[config.mk]
export PLATFORM = asap7
export DESIGN_NAME = hazard_stall_ctrl
export DESIGN_NICKNAME = d
export VERILOG_FILES = /design/src/rtl/hazard_stall_ctrl.sv
export SDC_FILE = /design/constraint.sdc
export NUM_CORES = 1
export LEC_CHECK = 0
export ABC_CLOCK_PERIOD_IN_PS = 380
export BUFFER_PORTS_ARGS = -buffer_cell BUFx4_ASAP7_75t_R
export CAP_MARGIN = 25
export CORE_ASPECT_RATIO = 1.75
export CORE_MARGIN = 2
export CORE_UTILIZATION = 49
export CORNER = TC
export DETAILED_ROUTE_END_ITERATION = 8
export PLACE_DENSITY_LB_ADDON = 0.1
export SYNTH_ARGS = -nofsm -noshare
export SYNTH_HDL_FRONTEND = slang
export SYNTH_SLANG_ARGS = --single-unit
[constraint.sdc]
# times in ps, capacitances in fF
create_clock -name clk_i -period 380 [get_ports clk_i]
set_input_delay 0 -clock clk_i [delete_from_list [all_inputs] [get_ports clk_i]]
set_output_delay 0 -clock clk_i [all_outputs]
set_load 0.5 [all_outputs]
[src/rtl/hazard_stall_ctrl.sv]
// -----------------------------------------------------------------------------
// hazard_stall_ctrl
//   Hazard and sequencing controller for the IF/ID and ID/EX pipeline registers.
//   - Load-use hazard: stalls PC and IF/ID for one cycle and injects one bubble
//     into ID/EX.
//   - Multi-cycle ALU op: after the op's first EX cycle, the pipe is held for
//     MULT_LAT-1 further cycles (PC, IF/ID and ID/EX held, bubbles into EX/MEM).
//   - Taken branch in Decode: flushes IF/ID, unless a load-use stall wins.
//   - EX-stage operand forwarding selects (MEM result beats WB result).
//   - Saturating count of cycles with stall_f_o asserted.
//
// Parameters
//   MULT_LAT  total EX cycles of a multi-cycle op (>= 2)
//   CNT_W     width of stall_count_o
//
// Ports
//   clk_i            clock, all state updates on rising edge
//   rst_i            synchronous active-high reset
//   rs_d_i, rt_d_i   source registers of the instruction in Decode
//   rs_e_i, rt_e_i   source registers of the instruction in Execute
//   mem_read_e_i     instruction in Execute is a load
//   write_reg_e_i    destination register of the instruction in Execute
//   mult_start_e_i   one-cycle pulse: multi-cycle op entered Execute
//   branch_taken_d_i branch in Decode resolved taken
//   reg_write_m_i    MEM-stage instruction writes a register
//   write_reg_m_i    MEM-stage destination register
//   reg_write_w_i    WB-stage instruction writes a register
//   write_reg_w_i    WB-stage destination register
//   stall_f_o        hold PC
//   stall_d_o        hold IF/ID register
//   stall_e_o        hold ID/EX register
//   flush_d_o        clear IF/ID register
//   flush_e_o        load bubble into ID/EX
//   flush_m_o        load bubble into EX/MEM
//   forward_a_e_o    ALU operand A select: 00 regfile, 01 WB, 10 MEM
//   forward_b_e_o    ALU operand B select, same encoding
//   busy_o           multi-cycle hold in progress
//   stall_count_o    cycles with stall_f_o=1 since reset, saturating
// -----------------------------------------------------------------------------
module hazard_stall_ctrl #(
  parameter int MULT_LAT = 4,
  parameter int CNT_W    = 32
) (
  input  logic             clk_i,
  input  logic             rst_i,
  input  logic [4:0]       rs_d_i,
  input  logic [4:0]       rt_d_i,
  input  logic [4:0]       rs_e_i,
  input  logic [4:0]       rt_e_i,
  input  logic             mem_read_e_i,
  input  logic [4:0]       write_reg_e_i,
  input  logic             mult_start_e_i,
  input  logic             branch_taken_d_i,
  input  logic             reg_write_m_i,
  input  logic [4:0]       write_reg_m_i,
  input  logic             reg_write_w_i,
  input  logic [4:0]       write_reg_w_i,
  output logic             stall_f_o,
  output logic             stall_d_o,
  output logic             stall_e_o,
  output logic             flush_d_o,
  output logic             flush_e_o,
  output logic             flush_m_o,
  output logic [1:0]       forward_a_e_o,
  output logic [1:0]       forward_b_e_o,
  output logic             busy_o,
  output logic [CNT_W-1:0] stall_count_o
);

  localparam int CNT_LW = $clog2(MULT_LAT) + 1;

  typedef enum logic {
    ST_IDLE = 1'b0,
    ST_MUL  = 1'b1
  } state_e;

  state_e             state_q, state_d;
  logic [CNT_LW-1:0]  cnt_q, cnt_d;
  logic [CNT_W-1:0]   stall_count_q, stall_count_d;
  logic               load_use;

  // Operand select for one EX source register; MEM is the younger result so
  // it takes priority, and r0 is hardwired zero so it is never forwarded.
  function automatic logic [1:0] fwd_sel(input logic [4:0] src);
    logic [1:0] sel;
    sel = 2'b00;
    if (reg_write_m_i && (write_reg_m_i != 5'd0) && (write_reg_m_i == src)) begin
      sel = 2'b10;
    end else if (reg_write_w_i && (write_reg_w_i != 5'd0) && (write_reg_w_i == src)) begin
      sel = 2'b01;
    end
    return sel;
  endfunction

  assign load_use = mem_read_e_i && (write_reg_e_i != 5'd0) &&
                    ((write_reg_e_i == rs_d_i) || (write_reg_e_i == rt_d_i));

  assign forward_a_e_o = fwd_sel(rs_e_i);
  assign forward_b_e_o = fwd_sel(rt_e_i);

  always_comb begin
    // NOTE: every signal driven here gets a default first, so no path through
    // the case/if tree leaves a value unassigned and no latch is inferred.
    state_d   = state_q;
    cnt_d     = cnt_q;
    stall_f_o = 1'b0;
    stall_d_o = 1'b0;
    stall_e_o = 1'b0;
    flush_d_o = 1'b0;
    flush_e_o = 1'b0;
    flush_m_o = 1'b0;
    busy_o    = 1'b0;

    unique case (state_q)
      ST_IDLE: begin
        // The op spends its first cycle in EX unstalled; the hold begins next.
        if (mult_start_e_i) begin
          state_d = ST_MUL;
          cnt_d   = CNT_LW'(MULT_LAT - 1);
        end
        if (load_use) begin
          stall_f_o = 1'b1;
          stall_d_o = 1'b1;
          flush_e_o = 1'b1;
        end else if (branch_taken_d_i) begin
          flush_d_o = 1'b1;
        end
      end
      ST_MUL: begin
        // Hazards seen in Decode are ignored here; the held instruction is
        // re-evaluated once the hold releases.
        stall_f_o = 1'b1;
        stall_d_o = 1'b1;
        stall_e_o = 1'b1;
        flush_m_o = 1'b1;
        busy_o    = 1'b1;
        cnt_d     = cnt_q - CNT_LW'(1);
        if (cnt_q <= CNT_LW'(1)) begin
          state_d = ST_IDLE;
          cnt_d   = '0;
        end
      end
      default: begin
        state_d = ST_IDLE;
        cnt_d   = '0;
      end
    endcase
  end

  always_comb begin
    stall_count_d = stall_count_q;
    if (stall_f_o && (stall_count_q != {CNT_W{1'b1}})) begin
      stall_count_d = stall_count_q + CNT_W'(1);
    end
  end

  assign stall_count_o = stall_count_q;

  // NOTE: registers use non-blocking assignments so every flop samples the
  // pre-edge values, independent of statement order.
  always_ff @(posedge clk_i) begin
    if (rst_i) begin
      state_q       <= ST_IDLE;
      cnt_q         <= '0;
      stall_count_q <= '0;
    end else begin
      state_q       <= state_d;
      cnt_q         <= cnt_d;
      stall_count_q <= stall_count_d;
    end
  end

endmodule

**Word-level counts from Yosys, hierarchy flattened**

Index checks and enable logic that the tools add are counted.

- Add/subtract/negate cells: 2
- Multiplexer cells: 17
- Bitwise operators: 1
- Order comparisons: 1
- Reduce and logical (&&, ||, !) cells: 13
- Eq/ne operators: 8

Operators by type and width:

| cell | number |
|---|---|
| adder 32 x 1 -> 32 bit, second input constant | 1 |
| inequality test 32 bit, second input constant | 1 |
| == test 5 bit | 6 |
| nonzero test 5 bit | 3 |
| two-way mux 1 bit | 10 |
| logical AND 1 bit | 9 |
| two-way mux 3 bit | 2 |
| one-hot mux 3 bit (2 select lines) | 1 |
| two-way mux 2 bit | 2 |
| one-hot mux 1 bit (2 select lines) | 2 |
| less-or-equal comparator 3 x 1 -> 1 bit, second input constant | 1 |
| subtractor 3 x 1 -> 3 bit, second input constant | 1 |
| inequality test 2 bit, second input constant | 1 |
| logical OR 1 bit | 1 |
| inverter 1 bit | 1 |

- Word-level logic and storage cells: 45
- Bits in registers: 36
- Output and inout port bits: 43
- Input bits: 42

**Depth between registers and ports, before layout**

Gate-level depths: netlist of the first run.

- Depth in word-level cells: 6
- Gate-level depth with buffers: 7
- Mapped depth without buffers: 7

**Worst setup path before layout of the first run**

No wires, ideal clock.

- Path kind: register to register
- Start point: reg stall_count_q[0], in the netlist stall_count_o[0]
- End point: reg stall_count_q[31], in the netlist stall_count_o[31]
- Path slack: 12.8 ps
- Setup time: 21.6 ps
- Period minus slack after synthesis: 367.2 ps
- Data required time: 358.4 ps
- Stages on the path, launching flop included: 7
- Data arrival time: 345.6 ps
- Path through: DFFHQNx1 > OR5x2 > OR4x2 > OR4x2 > OR5x1 > OR3x1 > AOI21x1

- Longest elaborated chain between the ends: 2
- Elaborated cells between the ends (all ways): 3

Ends and longest elaborated chain:

| item | line | text |
|---|---|---|
| from (decl) | 79 | `logic [CNT_W-1:0] stall_count_q, stall_count_d;` |
| from (signal assigned) | 169 | `stall_count_q <= stall_count_d;` |
| parallel branches: the longest is 2 deep, another holds adder 32 x 1 -> 32 bit | - |  |

Several ways; the timed one is not identified.
A chain may end at the register's enable or synchronous reset.

**Final worst setup path of the first run**

- Start point: reg stall_count_q[3], in the netlist stall_count_o[3]
- End point: reg stall_count_q[31], in the netlist stall_count_o[31]

Same word-level chain as after synthesis.

==> flow_summary.json, run 1 <==
{
  "status": "complete, no violations",
  "path_class": "reg -> reg",
  "grt_max_degree": 27,
  "firstDrtPassIters": 3,
  "final_nets": 407,
  "hpwl_um": 689,
  "die_w_um": 10.3,
  "ir_drop_mv": 2.20,
  "finalHoldViolCount": 0,
  "start_kind": "flop",
  "yosysTopAreaCell": "DFFHQNx1",
  "timing.final.crit_share": 0.928,
  "io_pins": 85,
  "cts_sinks": 36,
  "critical-path-max-stage-delay_ps": 65,
  "layout_min_cycle_time_ps": 353,
  "syn_nets": 314,
  "grt_overflow": 0,
  "finalMaxSlewViolations": 0,
  "synth_area_leaders": "DFFHQNx1 (31%), XNOR2x2 (10%), OA21x2 (5.6%)",
  "power.switching_uw": 57.0,
  "max_slew_margin": 0.565,
  "drt_iter0_drc": 34,
  "multi_input_area_um2": 21.2,
  "worstPathCellList": "OR5x2 > OR4x2 > OR4x2 > OR5x1 > OR3x1 > AOI21x1",
  "endpoint_kind": "flop",
  "slowest_stage": "DFFHQNx1",
  "reg2reg_setup_slack_ps": 27,
  "post_dp_cell_area_um2": 45.1,
  "syn_to_final_growth_pct": 34.9,
  "ys.flop_type": "DFFHQNx1",
  "swShare": 0.237,
  "tightest_slew_ps": 139,
  "dp_slack_ps": 28.4,
  "ys_seq_elements": 36,
  "drv_cap": 0,
  "synthArstFlopShare": 0,
  "setup_tns_ps": 0,
  "via_per_inst": 6.19,
  "yosys_warnings": 1,
  "fp.dieArea_um2": 156,
  "grt_pass1_wl_um": 1290,
  "syn_inst": 272,
  "routed_wirelength_um": 813,
  "synth_area_per_cell_um2": 0.126,
  "core-area_um2": 67.7,
  "setup_violations": 0,
  "final_common_cell": "BUFx4",
  "cp.arrival_ps": 393,
  "root_buffer": "BUFx4",
  "diodes": 0,
  "combinationalPowerShare": 0.226,
  "ant_nets": 0,
  "portBuffers": 84,
  "power.leakage_uw": 0.0459,
  "first_global_vias": 2732,
  "holdCritPathClass": "in -> reg",
  "cts_max_path_buffers": 2,
  "drive_gt1_frac": 0.507,
  "pwr-share-seq": 0.473,
  "yosysUniqueCellTypes": 30,
  "cts.clk_slew.worst_paths_ps": 21,
  "routabilityCongestion": 0.555,
  "synth_top_area_frac": 0.306,
  "insertion_delay_ps": 55,
  "htreeDepth": 2,
  "ff_latch_area_um2": 10.5,
  "grt_usage": 0.0629,
  "cts_tree": "built",
  "p_per_area_mw_per_mm2": 5200,
  "yosysSeqAreaShare": 0.306,
  "critPathRequiredTime_ps": 421,
  "finalPower_uw": 241,
  "initial_core_util": 0.508,
  "stdcell_area_um2": 46.3,
  "clockPowerShare": 0.301,
  "crit_path_max_fanout": 5,
  "cpMostUsedCell": "OR4x2",
  "fillers": 374,
  "numCtsBuffers": 5,
  "vias": 2753,
  "drt-wirelength-per-cell_um": 1.83,
  "rsz0062_at_grt": "no",
  "die_h_um": 15.1,
  "syn-cell-area_um2": 34.4,
  "num_rows": 40,
  "fmax_ghz": 2.84,
  "final_cell_mix": "BUFx4 (89), INVx1 (42), DFFHQNx1 (36)",
  "drc": 0,
  "skew_ps": 3.69,
  "path_delay_family": "simple AND/OR/NAND/NOR gates",
  "p_int_uw": 184,
  "cp_num_buf_inv": 0,
  "fin_ws_ps": 27.5
}
[synth_stat cells, drive strengths merged, types with 10 or more instances]
cell,number
OR3,13
BUF,11
OR5,10
AOI21,11
XOR2,10
XNOR2,22
OA211,11
OR4,15
OA21,19
NOR2,11
INV,42
DFFHQN,36
AND3,11
[kinds of logic (layout without fill, tap and decap cells)]
group                     after synthesis  in the layout  share of synthesized area
AOI/OAI and AO/OA                      64             64                      0.218
xor gates and xnor gates               32             32                      0.149
DFF                                    36             36                      0.306
buffers and inverters                  53            146                     0.0772
and+or+nand+nor                        87             87                      0.250
[layout make-up]
class | count | area share
Tap cell | 80 | 0.0503
Inverter | 42 | 0.0396
Sequential cell | 36 | 0.227
Timing Repair Buffer | 97 | 0.209
Clock buffer | 7 | 0.0170
Multi-Input combinational cell | 183 | 0.458
[flip-flops by register name, summed over array words and instances, names as in the netlist]
name and cells:
state_q 1, cnt_q 3, stall_count_o 32
[worst register-to-register path, stage by stage, from the launching register on]
cell and delay [ps]:
DFFHQNx1 65, OR5x2 63, OR4x2 54, OR4x2 49, OR5x1 61, OR3x1 35, AOI21x1 13
[worst paths after layout]
check	startpoint	to	cells past startpoint
worst max-delay path	stall_count_o[3]$_SDFFE_PP0P_	stall_count_o[31]$_SDFFE_PP0P_	6
worst min-delay path	rst_i	stall_count_o[23]$_SDFFE_PP0P_	4
worst max register to register	stall_count_o[3]$_SDFFE_PP0P_	stall_count_o[31]$_SDFFE_PP0P_	6
worst min register to register	stall_count_o[31]$_SDFFE_PP0P_	stall_count_o[31]$_SDFFE_PP0P_	1
[stage by stage]
stage | utilization | hold slack (ps) | cells
final | 0.685 | 5.85 | 445
after floorplan | - | 10.3 | 272
after CTS | 0.685 | 5.30 | 445
after global placement | 0.667 | 38.3 | 432
after global routing | 0.685 | 6.30 | 445
after detailed placement | 0.667 | 38.7 | 432
[what timing repair did]
action / in CTS / in global routing
setup endpoints to repair: 0 / 0
hold buffers: 6 / 0
setup buffers: 0 / 0
resized for setup: 0 / 0
hold endpoints to repair: 17 / 0
[power groups by stage]
stage	registers, uW	logic, uW	clock network, uW
after CTS	114	54.8	73.1
after global routing	114	56.8	75.7
after global placement	119	53.4	0
after detailed placement	119	53.7	0
after floorplan	119	31.9	0
final	114	54.4	72.6
[routing by layer]
| layer | wire length, um | up-vias | track usage | part of all wire |
|---|---|---|---|---|
| M2 | 255 | 1425 | 0.103 | 0.31 |
| M1 | - | 1137 | - | - |
| M3 | 432 | 146 | 0.141 | 0.53 |
| M4 | 86 | 45 | 0.0384 | 0.11 |
| M5 | 38 | 0 | 0.0233 | 0.047 |
| M7 | 0 | - | 0 | 0 |
| M6 | 0 | 0 | 0 | 0 |
Note: power is estimated with default switching activity, not from simulation.
==> inputs of run 2 (changes only) <==
--- a/config.mk
+++ b/config.mk
@@ -7,10 +7,11 @@
 export LEC_CHECK = 0
 export ABC_CLOCK_PERIOD_IN_PS = 380
 export BUFFER_PORTS_ARGS = -buffer_cell BUFx4_ASAP7_75t_R
-export CAP_MARGIN = 25
+export CELL_PAD_IN_SITES_DETAIL_PLACEMENT = 1
+export CELL_PAD_IN_SITES_GLOBAL_PLACEMENT = 1
 export CORE_ASPECT_RATIO = 1.75
 export CORE_MARGIN = 2
-export CORE_UTILIZATION = 49
+export CORE_UTILIZATION = 40
 export CORNER = TC
 export DETAILED_ROUTE_END_ITERATION = 8
 export PLACE_DENSITY_LB_ADDON = 0.1
==> run 2 against run 1 <==
  * Setup slack better by 2.0 ps
  * Sequential share of layout area down 0.57 points
  * Critical path depth unchanged
  * Via count up 3.0%
  * Core utilization down 11 points
  * Non-clock buffer count up 6
  * Clock skew up 0.12 ps
  * Largest cell class unchanged
  * Largest power group unchanged
==> flow_summary.json, run 2 (synthesis gave the netlist of run 1 again) <==
{
  "drc": 0,
  "cp_num_buf_inv": 0,
  "io_pins": 85,
  "cts_max_path_buffers": 2,
  "routed-wl-m4_um": 91,
  "holdCritStartpoint": "rst_i",
  "htreeDepth": 2,
  "max_slew_margin": 0.555,
  "fp.dieArea_um2": 179,
  "setup_violations": 0,
  "fillers": 629,
  "critical-path-max-stage-delay_ps": 63,
  "via_per_inst": 6.17,
  "die_w_um": 11.0,
  "vias": 2836,
  "hold_slack_ps": 10.7,
  "setup_tns_ps": 0,
  "grt_usage": 0.0632,
  "routed_wirelength_um": 930,
  "final_nets": 413,
  "post_dp_cell_area_um2": 45.9,
  "firstDrtPassIters": 3,
  "holdPathStages": 5,
  "hpwl_um": 783,
  "skew_ps": 3.81,
  "final_cell_mix": "BUFx4 (89), INVx1 (42), DFFHQNx1 (36)",
  "finalMaxSlewViolations": 0,
  "r2r-start": "stall_count_o[4]$_SDFFE_PP0P_",
  "power.leakage_uw": 0.0479,
  "cp.arrival_ps": 394,
  "critPathRequiredTime_ps": 424,
  "cts_tree": "built",
  "finalHoldViolCount": 0,
  "syn_to_final_growth_pct": 38.4,
  "p_per_area_mw_per_mm2": 5720,
  "path_class": "reg -> reg",
  "instances_no_fill": 460,
  "cpMostUsedCell": "OR4x2",
  "drt_iter0_drc": 45,
  "timing.final.crit_share": 0.922,
  "drt-wirelength-per-cell_um": 2.02,
  "cts.clk_slew.worst_paths_ps": 24,
  "ir_drop_mv": 2.65,
  "path_delay_family": "simple AND/OR/NAND/NOR gates",
  "crit_path_max_fanout": 5,
  "largest_reg_flops": 32,
  "drive_gt1_frac": 0.516,
  "cts_sinks": 36,
  "wl_m2_um": 287,
  "slowest_stage": "DFFHQNx1",
  "die_h_um": 16.3,
  "layout_min_cycle_time_ps": 351,
  "first_global_vias": 2955,
  "fin_ws_ps": 29.5,
  "reg2regPathDepth": 6,
  "r2r_end": "stall_count_o[31]$_SDFFE_PP0P_",
  "start_kind": "flop",
  "rsz0062_at_grt": "no",
  "status": "complete, no violations",
  "grt_overflow": 0,
  "initial_core_util": 0.418,
  "ant_nets": 0,
  "numCtsBuffers": 5,
  "m3WireLength_um": 500,
  "diodes": 0,
  "portBuffers": 84,
  "worstPathCellList": "OR5x2 > OR4x2 > OR4x2 > OR5x1 > OR3x1 > AOI21x1",
  "core-area_um2": 82.1,
  "cts_resized": 0,
  "root_buffer": "BUFx4",
  "endpoint_kind": "flop",
  "fmax_ghz": 2.85,
  "holdCritPathClass": "in -> reg",
  "final_common_cell": "BUFx4",
  "routabilityCongestion": 0.540,
  "drv_cap": 0,
  "insertion_delay_ps": 57,
  "reg2reg_setup_slack_ps": 29,
  "cts_setup_buffers": 0,
  "place_inst": 446,
  "tightest_slew_ps": 142,
  "min_delay_worst_endpoint": "cnt_q[2]$_SDFFE_PP0P_",
  "grt_max_degree": 27,
  "cts_hold_buffers": 6,
  "grt_pass1_wl_um": 1460,
  "stdcell_area_um2": 47.5,
  "num_rows": 44,
  "dp_slack_ps": 29.6
}
## run 2: cell types whose count changed in the layout (fill, tap and decap cells not counted), sizes merged
cell  delta
BUF      +6
INV      +1
## run 2: worst max-delay path by stage
| stage | start | end | slack (ps) | depth (start not counted) |
|---|---|---|---|---|
| after global placement | stall_count_o[4]$_SDFFE_PP0P_ | stall_count_o[31]$_SDFFE_PP0P_ | 34 | 6 |
| final | stall_count_o[4]$_SDFFE_PP0P_ | stall_count_o[31]$_SDFFE_PP0P_ | 29 | 6 |
| after detailed placement | stall_count_o[4]$_SDFFE_PP0P_ | stall_count_o[31]$_SDFFE_PP0P_ | 30 | 6 |
| after CTS | stall_count_o[4]$_SDFFE_PP0P_ | stall_count_o[31]$_SDFFE_PP0P_ | 28 | 6 |
| after floorplan | stall_count_o[0]$_SDFFE_PP0P_ | stall_count_o[31]$_SDFFE_PP0P_ | 13 | 6 |
| after global routing | stall_count_o[4]$_SDFFE_PP0P_ | stall_count_o[31]$_SDFFE_PP0P_ | 21 | 6 |
## run 2: metal layers
| metal | up-vias | track usage | part of all wire |
|---|---|---|---|
| M7 | - | 0 | 0 |
| M6 | 0 | 0 | 0 |
| M5 | 0 | 0.0285 | 0.054 |
| M4 | 42 | 0.0358 | 0.098 |
| M3 | 128 | 0.145 | 0.54 |
| M2 | 1516 | 0.0969 | 0.31 |
| M1 | 1150 | - | - |
## run 2: final cells by class
class / instances / area (um^2) / area share
Sequential cell: 36 / 10.5 / 0.221
Inverter: 42 / 1.84 / 0.0387
Tap cell: 88 / 2.57 / 0.0540
Multi-Input combinational cell: 183 / 21.2 / 0.446
Timing Repair Buffer: 103 / 10.2 / 0.215
Clock inverter: 1 / 0.0729 / 0.00153
Clock buffer: 7 / 1.15 / 0.0242
## run 2: report_power, final
group	switching (uW)	total, uW	internal, uW
Sequential	0.983	114	113
Combinational	21.2	54.6	33.4
Clock	41.2	103	61.9
## run 2: tightest hold or removal path, cell delays in order
cell,delay [ps]
BUFx2,13
BUFx2,16
BUFx4,28
OR4x1,18
INVx1,7
## run 2: per-stage QoR
stage          power (uW)   util
2_1_floorplan         151      -
5_1_grt               279  0.579
6_report              272  0.579
3_3_place_gp          172  0.559
3_5_place_dp          173  0.559
4_1_cts               273  0.579
==> inputs of run 3 (changes only) <==
--- a/config.mk
+++ b/config.mk
@@ -15,6 +15,7 @@
 export CORNER = TC
 export DETAILED_ROUTE_END_ITERATION = 8
 export PLACE_DENSITY_LB_ADDON = 0.1
+export RECOVER_POWER = 100
 export SYNTH_ARGS = -nofsm -noshare
 export SYNTH_HDL_FRONTEND = slang
 export SYNTH_SLANG_ARGS = --single-unit
==> run 3 against run 2 <==
  * Maximum frequency about the same
  * Sequential power about the same
  * Clock power barely moved
  * Non-clock buffer count unchanged
  * Combinational power is essentially flat
  * Global-route usage did not move
  * Clock skew down 0.28 ps
  * Routed wire length unchanged
  * Hold slack improved by 0.10 ps
  * Setup slack gained 0.22 ps
  * Sequential share of layout area rose by 0.075 points
  * Largest power group unchanged
  * Highest routed layer unchanged
==> flow_summary.json, run 3 (synthesis gave the netlist of run 1 again) <==
{
  "start_kind": "flop",
  "power.switching_uw": 63.3,
  "routed-wl-m4_um": 91,
  "io_pins": 85,
  "largest_reg_flops": 32,
  "combinationalPowerShare": 0.200,
  "hpwl_um": 783,
  "max_slew_margin": 0.552,
  "grt_overflow": 0,
  "portBuffers": 84,
  "cts_tree": "built",
  "reg2reg_setup_slack_ps": 30,
  "initial_core_util": 0.418,
  "die_w_um": 11.0,
  "final_common_cell": "BUFx4",
  "rsz0062_at_grt": "no",
  "cts_sinks": 36,
  "dp_slack_ps": 29.6,
  "grt_usage": 0.0632,
  "numCtsBuffers": 5,
  "setup_tns_ps": 0,
  "insertion_delay_ps": 57,
  "grt_max_degree": 27,
  "r2r_end": "stall_count_o[31]$_SDFFE_PP0P_",
  "p_per_area_mw_per_mm2": 5730,
  "htreeDepth": 2,
  "grt_pass1_wl_um": 1460,
  "swShare": 0.233,
  "diodes": 0,
  "holdCritPathClass": "in -> reg",
  "reg2regPathDepth": 6,
  "post_dp_cell_area_um2": 45.9,
  "layout_min_cycle_time_ps": 350,
  "drv_cap": 0,
  "fin_ws_ps": 29.7,
  "cp.arrival_ps": 394,
  "final_util": 0.577,
  "ant_nets": 0,
  "root_buffer": "BUFx4",
  "startpoint": "stall_count_o[4]$_SDFFE_PP0P_",
  "die_h_um": 16.3,
  "ir_drop_mv": 2.64,
  "setup_violations": 0,
  "routed_wirelength_um": 930,
  "timing.final.crit_share": 0.922,
  "routabilityCongestion": 0.540,
  "syn_to_final_growth_pct": 37.9,
  "power.leakage_uw": 0.0472,
  "p_int_uw": 208,
  "critPathRequiredTime_ps": 424,
  "final_nets": 413,
  "first_global_vias": 2955,
  "via_per_inst": 6.15,
  "status": "complete, no violations",
  "drt_iter0_drc": 48,
  "num_rows": 44,
  "r2r-start": "stall_count_o[4]$_SDFFE_PP0P_",
  "stdcell_area_um2": 47.4,
  "cts.clk_slew.worst_paths_ps": 24,
  "endpoint_kind": "flop",
  "path_class": "reg -> reg",
  "clockPowerShare": 0.380,
  "crit_end": "stall_count_o[31]$_SDFFE_PP0P_",
  "wl_m2_um": 287,
  "pwr-share-seq": 0.420,
  "m3WireLength_um": 501,
  "tightest_slew_ps": 143,
  "crit_path_max_fanout": 5,
  "cts_setup_buffers": 0,
  "drt-wirelength-per-cell_um": 2.02,
  "skew_ps": 3.54,
  "drive_gt1_frac": 0.516,
  "core-area_um2": 82.1,
  "fmax_ghz": 2.85,
  "drc": 0,
  "finalMaxSlewViolations": 0,
  "vias": 2827,
  "cts_max_path_buffers": 2,
  "final_cell_mix": "BUFx4 (89), INVx1 (42), DFFHQNx1 (36)",
  "fp.dieArea_um2": 179,
  "finalHoldViolCount": 0,
  "firstDrtPassIters": 3
}
## run 3: worst min-delay path by stage
stage	start	cells after the start	slack, ps	endpoint
after floorplan	mult_start_e_i	2	10	state_q$_SDFF_PP0_
after global placement	mult_start_e_i	3	38	state_q$_SDFF_PP0_
after detailed placement	mult_start_e_i	3	38	state_q$_SDFF_PP0_
after CTS	rst_i	5	9	cnt_q[2]$_SDFFE_PP0P_
after global routing	rst_i	5	10	cnt_q[2]$_SDFFE_PP0P_
final	rst_i	5	11	cnt_q[2]$_SDFFE_PP0P_
## run 3: power groups by stage
stage | combinational, uW | sequential, uW | clock, uW
after detailed placement | 53.9 | 119 | 0
after CTS | 55.1 | 114 | 104
after global routing | 56.7 | 114 | 107
final | 54.3 | 114 | 103
after floorplan | 31.9 | 119 | 0
after global placement | 53.5 | 119 | 0
## run 3: repair_timing
action / in CTS / in global routing
endpoints found under the hold margin: 17 / 0
hold buffers: 6 / 0
gates resized for setup: 0 / 0
## run 3: critical path, stage by stage, from the launching register on
cell      delay [ps]
DFFHQNx1          63
OR5x2             62
OR4x2             53
OR4x2             49
OR5x1             60
OR3x1             36
AOI21x1           13
## run 3: final cells by class
type	count	area (um^2)
fillers	632	34.7
multi-input cells	183	21.2
flip-flops and latches	36	10.5
repair buffers	103	10.0
well taps	88	2.57
inverters	42	1.84
clock buffers	7	1.15
clock inverters	1	0.0729
## run 3: through the flow
step	total power [uW]	instances	hold WS [ps]
finish	271	460	10.8
global route	278	460	9.98
CTS	273	460	8.73
detailed placement	173	446	38.5
global placement	172	446	38.5
floorplan	151	272	10.3
## run 3: per-layer routing
metal  vias up  global-route usage  share of wire
M7           -                   0              0
M6           0                   0              0
M5           0              0.0285          0.054
M4          42              0.0358          0.098
M3         124               0.145           0.54
M2        1511              0.0969           0.31
M1        1150                   -              -
